**src/rtl/decoder_main.sv**
```systemverilog
// rtl/decoder_main.sv - constant-weight 18-9 gap decoder with its best_d helper.
// Optional gap range check (dec_err) enabled by defining DEC_CHECK_EN.

module best_d (
    input  logic        clk,
    input  logic [18:0] n,
    input  logic [3:0]  t,
    output logic [17:0] d,
    output logic [4:0]  u
);
    logic [18:0] n_q;
    logic [3:0]  t_q;
    logic [4:0]  u_c;

    // Largest u in 0..17 with t*2^u <= n; u=0 when no candidate qualifies.
    always_comb begin
        u_c = '0;
        for (int i = 0; i < 18; i++) begin
            if (({19'b0, t_q} << i) <= {4'b0, n_q})
                u_c = 5'(i);
        end
    end

    always_ff @(posedge clk) begin
        n_q <= n;
        t_q <= t;
        u   <= u_c;
        d   <= 18'(1) << u_c;
    end
endmodule

module decoder_main #(
    parameter int N_INIT = 262144,
    parameter int T_INIT = 9,
    parameter int GAP_W  = 18
) (
    input  logic             clk,
    input  logic             rst_b,
    input  logic             start,
    input  logic [GAP_W-1:0] cw_word,
    input  logic             cw_valid,
    output logic             cw_ack,
    output logic             bin_msg,
    output logic             writefifo,
    input  logic             fifofull,
    output logic             ready,
    output logic             done,
    output logic             dec_err
);
    typedef enum logic [3:0] {
        S_IDLE, S_GET, S_BEST, S_CMP, S_ONE, S_ZERO, S_SUFX, S_UPD, S_SKIP, S_FIN
    } state_t;

    state_t           state;
    logic [18:0]      n;
    logic [3:0]       t;
    logic [GAP_W-1:0] g;
    logic [4:0]       k;
    logic             settle;
    logic [17:0]      d;
    logic [4:0]       u;
    logic [18:0]      g19;
    logic [18:0]      d19;

    assign g19 = 19'(g);
    assign d19 = {1'b0, d};

    best_d u_best_d (
        .clk (clk),
        .n   (n),
        .t   (t),
        .d   (d),
        .u   (u)
    );

    always_ff @(posedge clk or negedge rst_b) begin
        if (!rst_b) begin
            state  <= S_IDLE;
            n      <= 19'(N_INIT);
            t      <= 4'(T_INIT);
            g      <= '0;
            k      <= '0;
            settle <= 1'b0;
        end else begin
            case (state)
                S_IDLE: if (start) begin
                    n     <= 19'(N_INIT);
                    t     <= 4'(T_INIT);
                    state <= S_GET;
                end
                S_GET: if (cw_valid) begin
                    g      <= cw_word;
                    settle <= 1'b0;
                    state  <= (n <= 19'(t)) ? S_SKIP : S_BEST;
                end
                // best_d is two registers deep; wait for it to reflect the current n,t.
                S_BEST: begin
                    settle <= 1'b1;
                    if (settle)
                        state <= S_CMP;
                end
                S_CMP: state <= (g19 >= d19) ? S_ONE : S_ZERO;
                S_ONE: if (!fifofull) begin
                    g      <= GAP_W'(g19 - d19);
                    n      <= n - d19;
                    settle <= 1'b0;
                    state  <= S_BEST;
                end
                S_ZERO: if (!fifofull) begin
                    k     <= u;
                    state <= (u == 5'd0) ? S_UPD : S_SUFX;
                end
                S_SUFX: if (!fifofull) begin
                    k <= k - 5'd1;
                    if (k == 5'd1)
                        state <= S_UPD;
                end
                S_UPD: begin
                    n     <= n - g19 - 19'd1;
                    t     <= t - 4'd1;
                    state <= (t == 4'd1) ? S_FIN : S_GET;
                end
                S_SKIP: begin
                    n     <= n - 19'd1;
                    t     <= t - 4'd1;
                    state <= (t == 4'd1) ? S_FIN : S_GET;
                end
                S_FIN:   state <= S_IDLE;
                default: state <= S_IDLE;
            endcase
        end
    end

    always_comb begin
        writefifo = 1'b0;
        bin_msg   = 1'b0;
        case (state)
            S_ONE: begin
                writefifo = !fifofull;
                bin_msg   = 1'b1;
            end
            S_ZERO: writefifo = !fifofull;
            S_SUFX: begin
                writefifo = !fifofull;
                bin_msg   = g[k - 5'd1];
            end
            default: ;
        endcase
    end

    assign cw_ack = (state == S_UPD) || (state == S_SKIP);
    assign ready  = cw_ack;
    assign done   = (state == S_FIN);

`ifdef DEC_CHECK_EN
    logic err_q;

    // g > n-t evaluated as g+t > n so a small n cannot wrap the comparison.
    always_ff @(posedge clk or negedge rst_b) begin
        if (!rst_b)
            err_q <= 1'b0;
        else if (state == S_IDLE && start)
            err_q <= 1'b0;
        else if (state == S_UPD && (({1'b0, g19} + 20'(t)) > {1'b0, n}))
            err_q <= 1'b1;
        else if (state == S_SKIP && g != '0)
            err_q <= 1'b1;
    end

    assign dec_err = err_q;
`else
    assign dec_err = 1'b0;
`endif
endmodule

```
**config.mk**
```make
export PLATFORM = asap7
export DESIGN_NAME = decoder_main
export DESIGN_NICKNAME = d
export VERILOG_FILES = /design/src/rtl/decoder_main.sv
export SDC_FILE = /design/constraint.sdc
export NUM_CORES = 1
export LEC_CHECK = 0
export BUFFER_PORTS_ARGS = -buffer_cell BUFx2_ASAP7_75t_R
export CORE_MARGIN = 1
export CORE_UTILIZATION = 64
export CORNER = BC
export CTS_CLUSTER_DIAMETER = 20
export DETAILED_ROUTE_END_ITERATION = 16
export MAX_ROUTING_LAYER = M5
export PLACE_DENSITY = 0.84
export SLEW_MARGIN = 5
export SYNTH_ARGS = -nofsm -noshare
export SYNTH_HDL_FRONTEND = slang
export SYNTH_HIERARCHICAL = 1
export SYNTH_MINIMUM_KEEP_SIZE = 0
export SYNTH_SLANG_ARGS = --single-unit
```
**constraint.sdc**
```tcl
# times in ps, capacitances in fF
create_clock -name clk -period 510 [get_ports clk]
set_input_delay 102 -clock clk [delete_from_list [all_inputs] [get_ports clk]]
set_output_delay 102 -clock clk [all_outputs]
set_load 1 [all_outputs]
```
**asap7_excerpts/config.mk**
```make
# Excerpt of asap7/config.mk
# The design's config.mk overrides what is set with ?=.
export DONT_USE_CELLS          = *x1p*_ASAP7* *xp*_ASAP7*
export DONT_USE_CELLS          += SDF* ICG*
export MIN_ROUTING_LAYER       ?= M2
export MIN_CLK_ROUTING_LAYER   ?= M4
export MAX_ROUTING_LAYER       ?= M7
```
**asap7_excerpts/tech.lef**
```lef
# Excerpt of asap7/lef/asap7_tech_1x_201209.lef
LAYER M1
  TYPE ROUTING ;
  DIRECTION VERTICAL ;
  PITCH 0.036 ;
  WIDTH 0.018 ;
END M1
LAYER M2
  TYPE ROUTING ;
  DIRECTION HORIZONTAL ;
  WIDTH 0.018 ;
  PITCH 0.045 0.036 ;
END M2
LAYER M3
  TYPE ROUTING ;
  DIRECTION VERTICAL ;
  PITCH 0.036 ;
  WIDTH 0.018 ;
END M3
LAYER M4
  TYPE ROUTING ;
  DIRECTION HORIZONTAL ;
  PITCH 0.048 ;
  WIDTH 0.024 ;
END M4
LAYER M5
  TYPE ROUTING ;
  DIRECTION VERTICAL ;
  PITCH 0.048 ;
  WIDTH 0.024 ;
END M5
LAYER M6
  TYPE ROUTING ;
  DIRECTION HORIZONTAL ;
  PITCH 0.064 ;
  WIDTH 0.032 ;
END M6
LAYER M7
  TYPE ROUTING ;
  DIRECTION VERTICAL ;
  PITCH 0.064 ;
  WIDTH 0.032 ;
  TYPE ROUTING ;
  DIRECTION VERTICAL ;
END M7
# Excerpt of asap7/lef/asap7sc7p5t_28_R_1x_220121a.lef
SITE asap7sc7p5t
  CLASS CORE ;
  SIZE 0.054 BY 0.270 ;
END asap7sc7p5t
```
**asap7_excerpts/setRC.tcl**
```tcl
# Excerpt of asap7/setRC.tcl
# kohm/um and fF/um, for estimates until the routed wires are extracted.
set_layer_rc -layer M2 -resistance 4.62311E-02 -capacitance 1.84542E-01
set_layer_rc -layer M3 -resistance 3.63251E-02 -capacitance 1.53955E-01
set_layer_rc -layer M4 -resistance 2.03083E-02 -capacitance 1.89434E-01
set_layer_rc -layer M5 -resistance 1.93005E-02 -capacitance 1.71593E-01
set_layer_rc -layer M6 -resistance 1.18619E-02 -capacitance 1.76146E-01
set_layer_rc -layer M7 -resistance 1.25311E-02 -capacitance 1.47030E-01
set_wire_rc -signal -resistance 3.23151E-02 -capacitance 1.73323E-01
set_wire_rc -clock -resistance 5.13971E-02 -capacitance 1.44549E-01
```
**asap7_excerpts/cells.lib**
```liberty
/* Excerpt of the cell library that the flow read, with its values unchanged. Cells: for some kinds
   of gate, the type with the most total area after synthesis (run 1). It also covers part of the
   worst setup path after synthesis (run 1). Some of that path's arcs have their delay table, in
   full. Where several tables fit an arc's edges, the slowest sets its delay; tables that set no
   delay on this path are left out. All files have the units and conditions of the first. Other
   cells, attributes and tables are omitted. */
/* asap7/lib/NLDM/asap7sc7p5t_AO_RVT_FF_nldm_211120.lib.gz */
library (asap7sc7p5t_AO_RVT_FF_nldm_211120) {
  delay_model : table_lookup;
  capacitive_load_unit (1,ff);
  leakage_power_unit : "1pW";
  time_unit : "1ps";
  voltage_unit : "1V";
  nom_temperature : 0;
  nom_voltage : 0.77;
  operating_conditions (PVT_0P77V_0C) {
    process : 1;
    temperature : 0;
    voltage : 0.77;
  }
  lu_table_template (delay_template_7x7_x1) {
    variable_1 : input_net_transition;
    variable_2 : total_output_net_capacitance;
  }
  cell (AO21x1_ASAP7_75t_R) {
    area : 0.08748;
    leakage_power () {
      value : 82.0151;
    }
    pin (Y) {
      direction : output;
      function : "(A1 * A2) + (B)";
    }
    pin (A1) {
      direction : input;
      capacitance : 0.620008;
    }
    pin (A2) {
      direction : input;
      capacitance : 0.634173;
    }
    pin (B) {
      direction : input;
      capacitance : 0.634463;
    }
  }
  cell (AO221x1_ASAP7_75t_R) {
    area : 0.1458;
    pin (Y) {
      direction : output;
      function : "(A1 * A2) + (B1 * B2) + (C)";
      timing () {
        related_pin : "B1";
        timing_sense : positive_unate;
        timing_type : combinational;
        when : "(A1 * !A2 * B2 * !C)";
        cell_rise (delay_template_7x7_x1) {
          index_1 ("5, 10, 20, 40, 80, 160, 320");
          index_2 ("0.72, 1.44, 2.88, 5.76, 11.52, 23.04, 46.08");
          values ( \
            "16.9394, 19.5447, 24.0049, 31.9737, 47.2413, 77.4579, 137.771", \
            "18.2913, 20.8882, 25.3343, 33.3167, 48.5885, 78.8107, 139.13", \
            "21.0983, 23.6875, 28.1323, 36.1227, 51.4039, 81.6317, 141.958", \
            "25.1362, 27.7753, 32.3348, 40.4466, 55.7583, 85.9857, 146.376", \
            "30.5283, 33.296, 37.9078, 46.0551, 61.5036, 91.8701, 152.227", \
            "37.722, 40.7389, 45.5452, 53.7971, 69.2089, 99.6078, 160.198", \
            "46.935, 50.4479, 55.7358, 64.2984, 79.8425, 110.167, 170.642" \
          );
        }
      }
    }
    pin (A1) {
      direction : input;
      capacitance : 0.524398;
    }
    pin (A2) {
      direction : input;
      capacitance : 0.490212;
    }
    pin (B1) {
      direction : input;
      capacitance : 0.570435;
    }
    pin (B2) {
      direction : input;
      capacitance : 0.537586;
    }
    pin (C) {
      direction : input;
      capacitance : 0.534412;
    }
  }
}
/* asap7/lib/NLDM/asap7sc7p5t_OA_RVT_FF_nldm_211120.lib.gz */
library (asap7sc7p5t_OA_RVT_FF_nldm_211120) {
  lu_table_template (delay_template_7x7_x1) {
    variable_1 : input_net_transition;
    variable_2 : total_output_net_capacitance;
  }
  cell (OA211x2_ASAP7_75t_R) {
    area : 0.11664;
    pin (Y) {
      direction : output;
      function : "(A1 * B * C) + (A2 * B * C)";
      timing () {
        related_pin : "A1";
        timing_sense : positive_unate;
        timing_type : combinational;
        cell_rise (delay_template_7x7_x1) {
          index_1 ("5, 10, 20, 40, 80, 160, 320");
          index_2 ("1.44, 2.88, 5.76, 11.52, 23.04, 46.08, 92.16");
          values ( \
            "19.359, 22.2435, 27.0076, 35.3296, 50.8627, 81.2559, 141.809", \
            "20.7787, 23.5675, 28.3545, 36.6793, 52.2151, 82.6145, 143.169", \
            "23.5121, 26.3686, 31.1376, 39.4683, 55.003, 85.4034, 145.958", \
            "28.0014, 30.8976, 35.7234, 44.0786, 59.5893, 89.9978, 150.557", \
            "33.9644, 36.8678, 41.6748, 50.0743, 65.5818, 96.2303, 156.845", \
            "41.4382, 44.5349, 49.4355, 57.8493, 73.4317, 103.985, 165.014", \
            "50.4811, 53.9209, 59.2136, 67.7377, 83.2293, 113.633, 174.25" \
          );
        }
      }
    }
    pin (A1) {
      direction : input;
      capacitance : 0.541166;
    }
    pin (A2) {
      direction : input;
      capacitance : 0.570419;
    }
    pin (B) {
      direction : input;
      capacitance : 0.437017;
    }
    pin (C) {
      direction : input;
      capacitance : 0.447261;
    }
  }
}
/* asap7/lib/NLDM/asap7sc7p5t_SIMPLE_RVT_FF_nldm_211120.lib.gz */
library (asap7sc7p5t_SIMPLE_RVT_FF_nldm_250407) {
  lu_table_template (delay_template_7x7) {
    variable_1 : input_net_transition;
    variable_2 : total_output_net_capacitance;
  }
  cell (NAND2x2_ASAP7_75t_R) {
    area : 0.1458;
    pin (Y) {
      direction : output;
      function : "(!A) + (!B)";
      timing () {
        related_pin : "B";
        timing_sense : negative_unate;
        timing_type : combinational;
        cell_fall (delay_template_7x7) {
          index_1 ("5, 10, 20, 40, 80, 160, 320");
          index_2 ("1.44, 2.88, 5.76, 11.52, 23.04, 46.08, 92.16");
          values ( \
            "5.19586, 6.74077, 9.7204, 15.5943, 27.2733, 50.5912, 97.2108", \
            "6.33679, 8.18775, 11.2237, 17.1119, 28.8092, 52.1383, 98.758", \
            "7.66387, 10.1078, 13.9841, 20.1783, 31.9038, 55.2383, 101.869", \
            "9.16517, 12.4305, 17.5801, 25.558, 38.0818, 61.4642, 108.167", \
            "10.6479, 14.888, 21.7986, 32.4248, 48.6971, 73.8867, 120.57", \
            "11.4928, 17.1735, 26.2761, 40.5253, 62.1803, 94.8745, 145.462", \
            "10.3385, 17.9382, 30.049, 48.7805, 77.8976, 121.511, 187.362" \
          );
        }
      }
    }
    pin (A) {
      direction : input;
      capacitance : 2.09909;
    }
    pin (B) {
      direction : input;
      capacitance : 2.22176;
    }
  }
  cell (XNOR2x2_ASAP7_75t_R) {
    area : 0.16038;
    cell_leakage_power : 154.365;
    leakage_power () {
      value : 154.365;
    }
    pin (Y) {
      direction : output;
      function : "(A * B) + (!A * !B)";
    }
    pin (A) {
      direction : input;
      capacitance : 1.08224;
    }
    pin (B) {
      direction : input;
      capacitance : 1.01434;
    }
  }
}
/* asap7/lib/NLDM/asap7sc7p5t_SEQ_RVT_FF_nldm_220123.lib */
library (asap7sc7p5t_SEQ_RVT_FF_nldm_220123) {
  cell (DFFASRHQNx1_ASAP7_75t_R) {
    area : 0.37908;
    leakage_power () {
      value : 190.671;
    }
    pin (QN) {
      direction : output;
      function : "IQN";
    }
    pin (CLK) {
      direction : input;
      capacitance : 0.503152;
    }
    pin (D) {
      direction : input;
      capacitance : 0.623429;
    }
    pin (RESETN) {
      direction : input;
      capacitance : 0.802909;
    }
    pin (SETN) {
      direction : input;
      capacitance : 1.16446;
    }
    ff (IQN,IQNN) {
      clear : "!SETN";
      clocked_on : "CLK";
      next_state : "!D";
      preset : "!RESETN";
    }
  }
}
```
== After elaboration in Yosys (flattened, before gate mapping) ==
Index checks and enable logic that the tools add are counted.
Storage, ports and cells
  flip-flop bits (word level): 97
  input port bits: 23
  output and inout bits: 6
  word-level logic and storage cells: 120
Operators by class
  add/subtract/negate cells: 7
  magnitude comparators: 20
  equal/unequal tests: 18
  shift operators: 1
  mux-type cells: 47
  reduce and logical (&&, ||, !) cells: 17
Operators by type and width (number)
  5-bit two-way mux: 18
  19-bit one-hot mux with 4 select lines: 1
  4-bit two-way mux: 10
  19-bit two-way mux: 2
  19-bit by 1-bit subtractor with 19-bit output (second input constant): 2
  19-bit by 18-bit subtractor with 19-bit output: 2
  18-bit two-way mux: 2
  18-bit one-hot mux with 2 select lines: 1
  4-bit one-hot mux with 8 select lines: 1
  21-bit by 19-bit less-or-equal comparator with 1-bit output: 1
  20-bit by 19-bit less-or-equal comparator with 1-bit output: 1
  10-bit by 19-bit less-or-equal comparator with 1-bit output: 1
  11-bit by 19-bit less-or-equal comparator with 1-bit output: 1
  12-bit by 19-bit less-or-equal comparator with 1-bit output: 1
  13-bit by 19-bit less-or-equal comparator with 1-bit output: 1
  14-bit by 19-bit less-or-equal comparator with 1-bit output: 1
  15-bit by 19-bit less-or-equal comparator with 1-bit output: 1
  16-bit by 19-bit less-or-equal comparator with 1-bit output: 1
  17-bit by 19-bit less-or-equal comparator with 1-bit output: 1
  18-bit by 19-bit less-or-equal comparator with 1-bit output: 1
  19-bit less-or-equal comparator: 1
  19-bit by 4-bit less-or-equal comparator with 1-bit output: 1
  5-bit by 19-bit less-or-equal comparator with 1-bit output: 1
  6-bit by 19-bit less-or-equal comparator with 1-bit output: 1
  other kinds (33): 56

== Longest topological paths before layout ==
Gate-level depths: netlist (run 1).
  depth in word-level cells: 19
  depth in mapped cells: 16
  depth with buffers taken out: 14

== Hierarchy ==
Netlist (run 1), hierarchy kept.
Modules (own cells, without submodules)
  decoder_main: times used 1, cells an instance 893, area each 107.163 um^2, seq. area each 19.333 um^2
  best_d: times used 1, cells an instance 272, area each 37.106 um^2, seq. area each 13.414 um^2

== Worst setup path before layout (run 1) ==
No wires, ideal clock.
  kind: flip-flop to flip-flop
  start point: reg state[2]
  end point: reg n[16]
  library setup time: 14.9 ps
  data arrival time: 384.5 ps
  setup slack: 110.6 ps
  cell stages (with the launch flop): 17
  buffers on the path: 4
  cells stage by stage: DFFASRHQNx1 > BUFx6f > NAND2x2 > OR3x2 > BUFx2 > BUFx2 > BUFx2 > AO21x1 > FAx1 > OA211x2 > OA31x2 > OA31x2 > OA21x2 > OAI21x1 > AOI21x1 > XOR2x2 > AO221x1
On the way
  cells in the longest elaborated chain, start to end: 3
  elaborated cells between the ends (all ways): 9
  classes of those cells: 5 x eq/ne; 1 x mux; 3 x reduce/logical
RTL lines
  from (decl): RTL line 54  | state_t state;
  from (signal assigned): RTL line 94  | state <= (n <= 19'(t)) ? S_SKIP : S_BEST;
  from (signal assigned): RTL line 102  | S_CMP: state <= (g19 >= d19) ? S_ONE : S_ZERO;
  from (signal assigned): RTL line 111  | state <= (u == 5'd0) ? S_UPD : S_SUFX;
  4-bit by 3-bit equality test with 1-bit output (tied with other cells): RTL line 85  | case (state)
  4-bit nonzero test (no line) / 2-bit inequality test (equally long branches)
  3-bit AND reduction (no line)
  to (signal assigned): RTL line 79  | n <= 19'(N_INIT);
  to (signal assigned): RTL line 87  | n <= 19'(N_INIT);
  to (signal assigned): RTL line 105  | n <= n - d19;
  to (decl): RTL line 55  | logic [18:0] n;
Several ways; a longest one is shown, not always the timed one.
A chain may end at the register's enable or synchronous reset.

== Worst setup path in the final report (run 1) ==
  start point: reg state[1]
  end point: reg n[18]
Same word-level chain as after synthesis.

== The excerpt's cells in the synthesized netlist (run 1) ==
Instances and area
  DFFASRHQNx1: number 51, total area 19.333 um^2
  XNOR2x2: number 61, total area 9.783 um^2
  AO21x1: number 83, total area 7.261 um^2
  OA211x2: number 32, total area 3.732 um^2
  AO221x1: number 14, total area 2.041 um^2
  NAND2x2: number 1, total area 0.146 um^2
  types not in the excerpt (50): number 923, total area 101.973 um^2
  total: number 1165, total area 144.269 um^2

== Cell delays on the worst setup path before layout (run 1) ==
No wires, ideal clock.
Start of the path
  kind: flip-flop to flip-flop
  clock arrival at the launching flip-flop: 0.0 ps
Arc by arc
  DFFASRHQNx1: arc CLK to QN, transitions rise to rise, slew at the input 0.0 ps, fanout 1, load 1.33 fF, arc delay 38.4 ps, arrival at the output 38.4 ps
  BUFx6f: arc A to Y, transitions rise to rise, slew at the input 17.7 ps, fanout 10, load 8.64 fF, arc delay 17.9 ps, arrival at the output 56.3 ps
  NAND2x2: arc B to Y, transitions rise to fall, slew at the input 12.2 ps, fanout 10, load 9.51 fF, arc delay 15.7 ps, arrival at the output 72.0 ps
  OR3x2: arc C to Y, transitions fall to fall, slew at the input 27.3 ps, fanout 5, load 3.69 fF, arc delay 32.4 ps, arrival at the output 104.4 ps
  BUFx2: arc A to Y, transitions fall to fall, slew at the input 16.4 ps, fanout 10, load 6.60 fF, arc delay 24.0 ps, arrival at the output 128.4 ps
  BUFx2: arc A to Y, transitions fall to fall, slew at the input 19.4 ps, fanout 10, load 7.07 fF, arc delay 25.5 ps, arrival at the output 154.0 ps
  BUFx2: arc A to Y, transitions fall to fall, slew at the input 20.6 ps, fanout 10, load 7.60 fF, arc delay 26.5 ps, arrival at the output 180.5 ps
  AO21x1: arc A2 to Y, transitions fall to fall, slew at the input 21.9 ps, fanout 1, load 1.65 fF, arc delay 20.6 ps, arrival at the output 201.1 ps
  FAx1: arc CI to CON, transitions fall to rise, slew at the input 11.9 ps, fanout 2, load 1.46 fF, arc delay 19.5 ps, arrival at the output 220.6 ps
  OA211x2: arc A1 to Y, transitions rise to rise, slew at the input 34.3 ps, fanout 3, load 2.85 fF, arc delay 29.6 ps, arrival at the output 250.1 ps
  OA31x2: arc A1 to Y, transitions rise to rise, slew at the input 14.9 ps, fanout 3, load 2.64 fF, arc delay 26.2 ps, arrival at the output 276.3 ps
  OA31x2: arc A2 to Y, transitions rise to rise, slew at the input 13.3 ps, fanout 2, load 1.73 fF, arc delay 22.3 ps, arrival at the output 298.6 ps
  OA21x2: arc A2 to Y, transitions rise to rise, slew at the input 10.7 ps, fanout 4, load 4.02 fF, arc delay 21.0 ps, arrival at the output 319.6 ps
  OAI21x1: arc A2 to Y, transitions rise to fall, slew at the input 16.1 ps, fanout 2, load 2.92 fF, arc delay 12.7 ps, arrival at the output 332.4 ps
  AOI21x1: arc A1 to Y, transitions fall to rise, slew at the input 18.4 ps, fanout 1, load 1.08 fF, arc delay 10.4 ps, arrival at the output 342.8 ps
  XOR2x2: arc B to Y, transitions rise to rise, slew at the input 12.9 ps, fanout 1, load 0.57 fF, arc delay 24.7 ps, arrival at the output 367.5 ps
  AO221x1: arc B1 to Y, transitions rise to rise, slew at the input 6.5 ps, fanout 1, load 0.62 fF, arc delay 17.0 ps, arrival at the output 384.5 ps
At the end point
  data arrival time: 384.5 ps
  required time: 495.1 ps
  setup slack: 110.6 ps

==> results of run 1 <==
[worst max-delay path: cells and delay by family (launching register included)]
kind	cells	cell delay, ps
AOI/OAI and AO/OA	7	151
and+or+nand+nor	4	113
DFF	1	77
buffers and inverters	1	43
[flip-flops by register name, indices dropped and copies added (netlist names)]
signal,cells
u_best_d/n_q,19
state,4
settle,1
g,18
u_best_d/u,5
u_best_d/t_q,4
n,19
u_best_d/d,18
t,4
k,5
[power by group]
part | internal, mW | total, mW | switching [mW]
Sequential | 0.473 | 0.756 | 0.283
Combinational | 1.35 | 2.55 | 1.20
Clock | 0.0731 | 0.187 | 0.114
Total | 1.90 | 3.50 | 1.60
[cells in the mapped netlist, drive strengths merged, types with 21 or more instances]
cell	count
AO21	83
BUF	100
AND2	68
MAJ	36
NAND2	63
INV	126
AND3	59
AO22	42
XOR2	32
DFFASRHQN	51
OA211	32
AO32	21
OR3	31
NOR2	38
OAI21	35
XNOR2	62
DFFHQN	46
OR2	28
OA21	70
[metal layers]
metal / GRT usage / wire length [um] / vias to the layer above / part of all wire
M3: 0.299 / 1710 / 894 / 0.51
M6: - / 0 / 0 / 0
M7: - / 0 / - / 0
M1: - / - / 4024 / -
M4: 0.0272 / 431 / 60 / 0.13
M5: 0.0181 / 45 / 0 / 0.014
M2: 0.329 / 1150 / 6016 / 0.34
[logic make-up after synthesis]
logic type      share of synthesized area
other cells                      0.000606
flops                               0.227
fa+ha+maj                          0.0370
compound gates                      0.321
xor+xnor                            0.105
simple gates                        0.217
buf+inv                            0.0931
[how the worst max path moves through the flow]
stage,startpoint,slack (ps),to
after floorplan,state[2]$_DFFE_PN0P_,111,n[16]$_DFFE_PN0P_
after global placement,state[1]$_DFFE_PN0P_,118,n[18]$_DFFE_PN1P_
after detailed placement,state[1]$_DFFE_PN0P_,116,n[18]$_DFFE_PN1P_
after CTS,state[2]$_DFFE_PN0P_,106,bin_msg
after global routing,state[1]$_DFFE_PN0P_,94,n[18]$_DFFE_PN1P_
final,state[1]$_DFFE_PN0P_,104,n[18]$_DFFE_PN1P_
[layout make-up]
cell class	instances	area (um^2)
Inverter	126	5.51
Sequential cell	97	32.7
Multi-Input combinational cell	840	98.0
Clock buffer	11	1.33
Clock inverter	5	1.14
Fill cell	1171	75.6
Timing Repair Buffer	31	2.32
Tap cell	110	3.21
Tie cell	52	2.27
==> impl_metrics.env, run 1 <==
export IMPL_fin_area_um2=147
export IMPL_path_class="reg -> reg"
export IMPL_postRouteAntennaNets=0
export IMPL_preCtsSetupSlack_ps=116
export IMPL_fp_row_count=55
export IMPL_initial_utilization=0.649
export IMPL_ys_warn_count=33
export IMPL_cp_data_arrival_time_ps=445
export IMPL_cp_end_kind="flop"
export IMPL_drt_iter0_markers=440
export IMPL_timing_rr_start="state[1]$_DFFE_PN0P_"
export IMPL_cts_buffer_depth=2
export IMPL_whs_endpoint="k[4]$_DFFE_PN0P_"
export IMPL_first_global_vias=9505
export IMPL_grt_usage=0.182
export IMPL_gp_congestion=0.697
export IMPL_final_setup_viol_count=0
export IMPL_via_per_inst=8.64
export IMPL_clk_pin_slew_worst_paths_ps=25
export IMPL_ioPinCount=29
export IMPL_clk_latency_ps=53
export IMPL_rsz0062_at_grt="no"
export IMPL_hold_viol=0
export IMPL_syn_area_um2=144
export IMPL_numPortBuffers=27
export IMPL_grt_overflow_total=0
export IMPL_timing_fmax_mhz=2460
export IMPL_rrSetupSlack_ps=104
export IMPL_drt_total_wl_um=3330
export IMPL_cp_cell_sequence="NAND2x2 > OR3x2 > BUFx3 > OA222x2 > OA211x2 > OA21x2 > OA211x2 > OA21x2 > OA22x2 > AND3x1 > OA21x2 > OR4x1"
export IMPL_placed_area_um2=144
export IMPL_ys_flop_type="DFFASRHQNx1"
export IMPL_tightest_slew_ps=196
export IMPL_synth_top_cell_by_area="DFFASRHQNx1"
export IMPL_synth_area_leaders="DFFASRHQNx1 (13%), DFFHQNx1 (9.3%), XNOR2x2 (6.8%)"
export IMPL_vias=11000
export IMPL_antenna_cells=0
export IMPL_holdPathStages=1
export IMPL_die_x_um=17.0
export IMPL_post_route_util=0.660
export IMPL_final_cell_mix="INVx1 (126), AO21x1 (83), OA21x2 (70)"
export IMPL_htreeDepth=3
export IMPL_fin_skew_ps=4.20
export IMPL_synth_top_area_frac=0.134
export IMPL_fin_setup_tns_ps=0
export IMPL_wl_per_cell_um=2.62
export IMPL_cts_tree="done"
export IMPL_setup_slack_ps=104
export IMPL_reg2reg_to="n[18]$_DFFE_PN1P_"
export IMPL_leakage_nw=90.5
export IMPL_synthArstFlopShare=0.526
export IMPL_place_inst=1256
export IMPL_grt_pass1_wl_um=5080
export IMPL_ys_seq_area_frac=0.227
export IMPL_synthCells=1165
export IMPL_syn_to_final_growth_pct=1.57
export IMPL_cp_required_ps=549
export IMPL_cts_inserted_buffers=9
export IMPL_crit_fanout=29
export IMPL_cp_slowest_stage_delay_ps=77
export IMPL_crit_slowest_cell="DFFASRHQNx1"
export IMPL_instances_no_fill=1272
export IMPL_drc=0
export IMPL_crit_path_frequent_cell="OA21x2"
export IMPL_fin_crit_sh=0.796
export IMPL_worstHoldStart="k[4]$_DFFE_PN0P_"
export IMPL_drive_gt1_frac=0.379
export IMPL_r2r_cells=12
export IMPL_period_minus_slack_ps=406
export IMPL_layout_commonest_cell="INVx1"
export IMPL_hold_worst_slack_ps=40.6
export IMPL_synth_cell_type_count=56
export IMPL_cts_hold_fix_buffers=0
export IMPL_dp_hpwl_um=2470
export IMPL_postSynthAreaPerCell_um2=0.124
export IMPL_postCtsSetupRepairBufs=0
export IMPL_total_power_mw=3.50
export IMPL_grt_max_degree=52
export IMPL_vdd_ir_drop_max_v=0.00876
export IMPL_drv_cap=0
export IMPL_drtPass1Iterations=4
export IMPL_ctsResizeCount=0
export IMPL_cts_root_buf="BUFx4"
export IMPL_hp_class="reg -> reg"
export IMPL_startpoint_type="flop"
export IMPL_p_per_area_nw_per_um2=23900
export IMPL_status="finished clean"
export IMPL_dieArea_um2=289
export IMPL_core_area_um2=222
export IMPL_clock_sinks=97
export IMPL_slew_viol_final=0
export IMPL_synth_seq_cells=97
export IMPL_die_height_um=17.0
export IMPL_fin_nets=1183
export IMPL_maxSlewHeadroom=0.389
Power figures use the tool's default switching activity.
==> run 2: changes to the inputs <==
==> constraint.sdc (replaced) <==
# times in ps, capacitances in fF
create_clock -name clk -period 380 [get_ports clk]
set_input_delay 76 -clock clk [delete_from_list [all_inputs] [get_ports clk]]
set_output_delay 76 -clock clk [all_outputs]
set_load 1 [all_outputs]
==> run 2 against run 1 <==
  * Design area increased by 1.7%
  * Setup slack worse by 81 ps
  * Hold slack worse by 6.3 ps
  * Flip-flop and latch count did not move
  * Sequential share of layout area is 0.37 points lower
  * Global-route usage increased by 0.30 points
  * Routed wire length rose by 1.6%
  * First-iteration DRC count down 16%
  * Core utilization up 1.1 points
  * Via count is 0.72% higher
  * Critical path type is now reg -> out
  * Critical endpoint is now bin_msg
  * Largest cell class unchanged
  * Largest power group unchanged
==> impl_metrics.env, run 2 (synthesized netlist as in run 1, its figures left out) <==
export IMPL_status="finished clean"
export IMPL_crit_slowest_cell="DFFASRHQNx1"
export IMPL_dieArea_um2=289
export IMPL_cp_end_kind="output pin"
export IMPL_grt_pass1_wl_um=5160
export IMPL_cp_data_arrival_time_ps=281
export IMPL_fin_skew_ps=4.57
export IMPL_worstHoldStart="cw_word[3]"
export IMPL_grt_overflow_total=0
export IMPL_layout_commonest_cell="INVx1"
export IMPL_ctsResizeCount=0
export IMPL_gp_congestion=0.725
export IMPL_fp_row_count=55
export IMPL_cts_tree="done"
export IMPL_dr_wl_m4_um=467
export IMPL_fin_nets=1212
export IMPL_crit_fanout=10
export IMPL_clock_sinks=97
export IMPL_wl_per_cell_um=2.60
export IMPL_fin_crit_sh=0.940
export IMPL_die_x_um=17.0
export IMPL_numPortBuffers=27
export IMPL_hold_worst_slack_ps=34.3
export IMPL_cts_root_buf="BUFx4"
export IMPL_dp_hpwl_um=2560
export IMPL_drt_iter0_markers=368
export IMPL_grt_max_degree=36
export IMPL_cts_hold_fix_buffers=0
export IMPL_core_area_um2=222
export IMPL_die_height_um=17.0
export IMPL_final_setup_viol_count=0
export IMPL_tightest_slew_ps=142
export IMPL_drc=0
export IMPL_drtPass1Iterations=4
export IMPL_period_minus_slack_ps=357
export IMPL_postCtsSetupRepairBufs=0
export IMPL_drv_cap=0
export IMPL_syn_to_final_growth_pct=3.27
export IMPL_cts_buffer_depth=2
export IMPL_antenna_cells=0
export IMPL_path_buf_inv=2
export IMPL_cp_top_family="compound AO/OA/AOI/OAI gates"
export IMPL_wl_m2_um=1160
export IMPL_clk_pin_slew_worst_paths_ps=25
export IMPL_p_per_area_nw_per_um2=31800
export IMPL_grt_usage=0.185
export IMPL_hold_viol=0
export IMPL_path_class="reg -> out"
export IMPL_fin_setup_tns_ps=0
export IMPL_ioPinCount=29
export IMPL_postRouteAntennaNets=0
export IMPL_final_cell_mix="INVx1 (126), AO21x1 (83), OA21x2 (70)"
export IMPL_via_per_inst=8.51
export IMPL_timing_fmax_mhz=2800
export IMPL_drt_total_wl_um=3390
export IMPL_cp_cell_sequence="INVx1 > AND2x2 > AO221x1 > AO221x1 > OAI22x1 > AO21x1 > AO21x1 > BUFx2"
export IMPL_rsz0062_at_grt="no"
export IMPL_vdd_ir_drop_max_v=0.0123
export IMPL_top_regs="n (19), u_best_d/n_q (19)"
export IMPL_wl_m3_um=1680
export IMPL_htreeDepth=3
export IMPL_slew_viol_final=0
export IMPL_cp_slowest_stage_delay_ps=68
export IMPL_clk_latency_ps=53
export IMPL_timing_rr_start="state[1]$_DFFE_PN0P_"
export IMPL_startpoint_type="flop"
export IMPL_initial_utilization=0.649
export IMPL_cp_required_ps=304
export IMPL_cp_startpoint="k[1]$_DFFE_PN0P_"
export IMPL_vias=11100
export IMPL_maxSlewHeadroom=0.556
export IMPL_hp_class="in -> reg"
export IMPL_first_global_vias=9632
export IMPL_cts_inserted_buffers=9
export IMPL_leakage_nw=93.3
export IMPL_drive_gt1_frac=0.394
run 2: cell count changes in the layout (fill, tap and decap cells not counted):
cell and delta:
BUFx6f +1, INVx5 +2, BUFx8 -1, CKINVDCx6p67 +1, INVx3 -1, BUFx4f +1
CKINVDCx5p33 -2, BUFx12 -1, BUFx3 +28, CKINVDCx8 +1
run 2: metal layers:
metal  track usage  vias up  part of all wire
M1               -     4082                 -
M2           0.331     6036              0.34
M3           0.291      887              0.50
M4          0.0389       68              0.14
M5          0.0279        0             0.024
M6               -        0                 0
M7               -        -                 0
run 2: final cells by class:
class | count | area, um^2
Timing Repair Buffer | 60 | 4.91
Tap cell | 110 | 3.21
Clock inverter | 6 | 1.30
Tie cell | 52 | 2.27
Clock buffer | 10 | 1.04
Fill cell | 1154 | 73.1
Sequential cell | 97 | 32.7
Multi-Input combinational cell | 840 | 98.0
Inverter | 126 | 5.51
run 2: per-stage QoR:
step	instance area, um^2	cells	setup WS, ps	power, mW	utilization
after global routing	149	1301	14.1	4.87	0.671
after detailed placement	147	1285	41.3	4.45	0.660
after global placement	147	1285	43.6	4.43	0.660
final	149	1301	22.9	4.73	0.671
after floorplan	147	1215	0.726	4.18	-
after CTS	149	1301	25.9	4.69	0.671
run 2: worst reg2reg max path, delay by kind of cell (launching register included):
family	cells	stage delay, ps
and+or+nand+nor	4	86
adders and majority gates	1	21
AOI/OAI and AO/OA	7	178
DFF	1	52
run 2: path summary, 6_finish.rpt:
check	endpoint	slack, ps	cells after the start
setup / recovery	bin_msg	23	8
hold / removal	g[3]$_DFFE_PN0P_	34	3
setup reg to reg	n[18]$_DFFE_PN1P_	31	12
hold reg to reg	k[4]$_DFFE_PN0P_	41	1
max in group asynchronous	state[3]$_DFFE_PN0P_	273	2
min in group asynchronous	n[7]$_DFFE_PN0P_	37	1
run 2: report_power, final:
part | total (mW) | internal [mW] | switching (mW)
Clock | 0.238 | 0.0799 | 0.159
Sequential | 0.918 | 0.634 | 0.284
Combinational | 3.58 | 1.86 | 1.72
==> run 3: changes to the inputs <==
--- a/config.mk
+++ b/config.mk
@@ -7,12 +7,12 @@
 export LEC_CHECK = 0
 export BUFFER_PORTS_ARGS = -buffer_cell BUFx2_ASAP7_75t_R
 export CORE_MARGIN = 1
-export CORE_UTILIZATION = 64
+export CORE_UTILIZATION = 57
 export CORNER = BC
 export CTS_CLUSTER_DIAMETER = 20
 export DETAILED_ROUTE_END_ITERATION = 16
 export MAX_ROUTING_LAYER = M5
-export PLACE_DENSITY = 0.84
+export PLACE_DENSITY = 0.76
 export SLEW_MARGIN = 5
 export SYNTH_ARGS = -nofsm -noshare
 export SYNTH_HDL_FRONTEND = slang
==> constraint.sdc (replaced) <==
# times in ps, capacitances in fF
create_clock -name clk -period 380 [get_ports clk]
set_input_delay 76 -clock clk [delete_from_list [all_inputs] [get_ports clk]]
set_output_delay 76 -clock clk [all_outputs]
set_load 5 [all_outputs]
==> run 3 against run 2 <==
  * Cell count increased by 0.54%
  * First-iteration DRC count fell by 15%
  * Core utilization decreased by 7.0 points
  * Setup slack worse by 7.9 ps
  * Register-to-register slack gained 5 ps
  * Clock skew up 0.70 ps
  * Maximum frequency decreased by 2.2%
  * Routed wire length rose by 0.35%
  * Die area increased by 11%
  * Combinational power about the same
  * Via count up 1.3%
  * Largest cell class unchanged
==> impl_metrics.env, run 3 (synthesized netlist as in run 1, its figures left out) <==
export IMPL_status="finished clean"
export IMPL_period_minus_slack_ps=365
export IMPL_grt_overflow_total=0
export IMPL_path_class="reg -> out"
export IMPL_cp_data_arrival_time_ps=289
export IMPL_slew_viol_final=0
export IMPL_vdd_ir_drop_max_v=0.0153
export IMPL_vias=11200
export IMPL_fillers=1312
export IMPL_maxSlewHeadroom=0.528
export IMPL_cp_required_ps=304
export IMPL_cts_buffer_depth=2
export IMPL_timing_fmax_mhz=2740
export IMPL_die_height_um=17.9
export IMPL_layout_commonest_cell="INVx1"
export IMPL_cts_root_buf="BUFx4"
export IMPL_dp_hpwl_um=2580
export IMPL_clk_latency_ps=52
export IMPL_wl_per_cell_um=2.60
export IMPL_grt_max_degree=37
export IMPL_cp_cell_sequence="INVx1 > AND2x2 > AO221x1 > AO221x1 > OAI22x1 > AO21x1 > AO21x1 > BUFx2"
export IMPL_via_per_inst=8.57
export IMPL_wl_m3_um=1680
export IMPL_startpoint_type="flop"
export IMPL_die_x_um=17.9
export IMPL_hold_worst_slack_ps=34.0
export IMPL_postCtsSetupRepairBufs=0
export IMPL_clock_sinks=97
export IMPL_numPortBuffers=27
export IMPL_cts_tree="done"
export IMPL_first_global_vias=9471
export IMPL_final_cell_mix="INVx1 (126), AO21x1 (83), OA21x2 (70)"
export IMPL_fin_nets=1213
export IMPL_clk_pin_slew_worst_paths_ps=24
export IMPL_antenna_cells=0
export IMPL_gp_congestion=0.722
export IMPL_initial_utilization=0.580
export IMPL_hp_class="in -> reg"
export IMPL_core_area_um2=249
export IMPL_cts_inserted_buffers=9
export IMPL_drc=0
export IMPL_dr_wl_m4_um=429
export IMPL_ioPinCount=29
export IMPL_cp_end_kind="output pin"
export IMPL_syn_to_final_growth_pct=3.52
export IMPL_p_per_area_nw_per_um2=31800
export IMPL_drt_total_wl_um=3400
export IMPL_drive_gt1_frac=0.394
export IMPL_drt_iter0_markers=313
export IMPL_crit_fanout=10
export IMPL_grt_pass1_wl_um=5160
export IMPL_dieArea_um2=321
export IMPL_cts_hold_fix_buffers=0
export IMPL_crit_slowest_cell="DFFASRHQNx1"
export IMPL_total_power_mw=4.76
export IMPL_fin_setup_tns_ps=0
export IMPL_drtPass1Iterations=4
export IMPL_hold_viol=0
export IMPL_top_regs="n (19), u_best_d/n_q (19)"
export IMPL_grt_usage=0.164
export IMPL_post_route_util=0.601
export IMPL_final_setup_viol_count=0
export IMPL_tightest_slew_ps=151
export IMPL_fp_row_count=58
export IMPL_leakage_nw=93.9
export IMPL_wl_m2_um=1240
export IMPL_fin_skew_ps=5.27
export IMPL_rsz0062_at_grt="no"
export IMPL_cp_slowest_stage_delay_ps=68
export IMPL_postRouteAntennaNets=0
export IMPL_fin_crit_sh=0.960
export IMPL_ctsResizeCount=0
export IMPL_htreeDepth=3
export IMPL_drv_cap=0
[run 3: cell count changes in the layout (fill, tap and decap cells not counted), sizes merged]
| cell | delta |
|---|---|
| INV | -1 |
| BUF | +3 |
| CKINVDC | -1 |
[run 3: cell type report]
type | count | area (um^2) | area share
clock buffers | 12 | 1.57 | 0.0105
clock inverters | 4 | 0.787 | 0.00527
inverters | 126 | 5.51 | 0.0369
multi-input cells | 840 | 98.0 | 0.656
flip-flops and latches | 97 | 32.7 | 0.219
well taps | 116 | 3.38 | 0.0226
tie cells | 52 | 2.27 | 0.0152
repair buffers | 61 | 5.06 | 0.0339
[run 3: worst paths after layout]
kind,start,cells after the start,endpoint,slack [ps]
min in group asynchronous,rst_b,1,n[13]$_DFFE_PN0P_,39
max in group asynchronous,rst_b,2,g[1]$_DFFE_PN0P_,268
hold / removal,cw_word[3],3,g[3]$_DFFE_PN0P_,34
setup / recovery,k[1]$_DFFE_PN0P_,8,bin_msg,15
hold reg to reg,k[4]$_DFFE_PN0P_,1,k[4]$_DFFE_PN0P_,40
setup reg to reg,g[0]$_DFFE_PN0P_,13,g[12]$_DFFE_PN0P_,36
[run 3: metal layers]
metal | GRT usage | part of all wire | up-vias
M3 | 0.257 | 0.50 | 849
M7 | - | 0 | -
M2 | 0.313 | 0.37 | 6233
M5 | 0.0140 | 0.012 | 0
M6 | - | 0 | 0
M4 | 0.0282 | 0.13 | 45
M1 | - | - | 4085
[run 3: per-stage QoR]
| stage | cell area (um^2) | worst slack (ps) | cells |
|---|---|---|---|
| 2_1_floorplan | 147 | 0.726 | 1215 |
| 3_3_place_gp | 147 | 48.4 | 1292 |
| 3_5_place_dp | 147 | 44.8 | 1292 |
| 4_1_cts | 149 | 18.4 | 1308 |
| 5_1_grt | 149 | 8.32 | 1308 |
| 6_report | 149 | 15.0 | 1308 |
[run 3: critical path: cells and delay by family (launching register included)]
kind            cells  cell delay (ps)
simple gates        1               26
buf+inv             2               54
compound gates      5               86
flops               1               68
[run 3: power by group]
group	switching (mW)	leakage, nW	internal, mW
clock	0.146	1.59	0.112
combinational	1.71	79.2	1.86
sequential	0.299	13.1	0.634
total	2.15	93.9	2.60
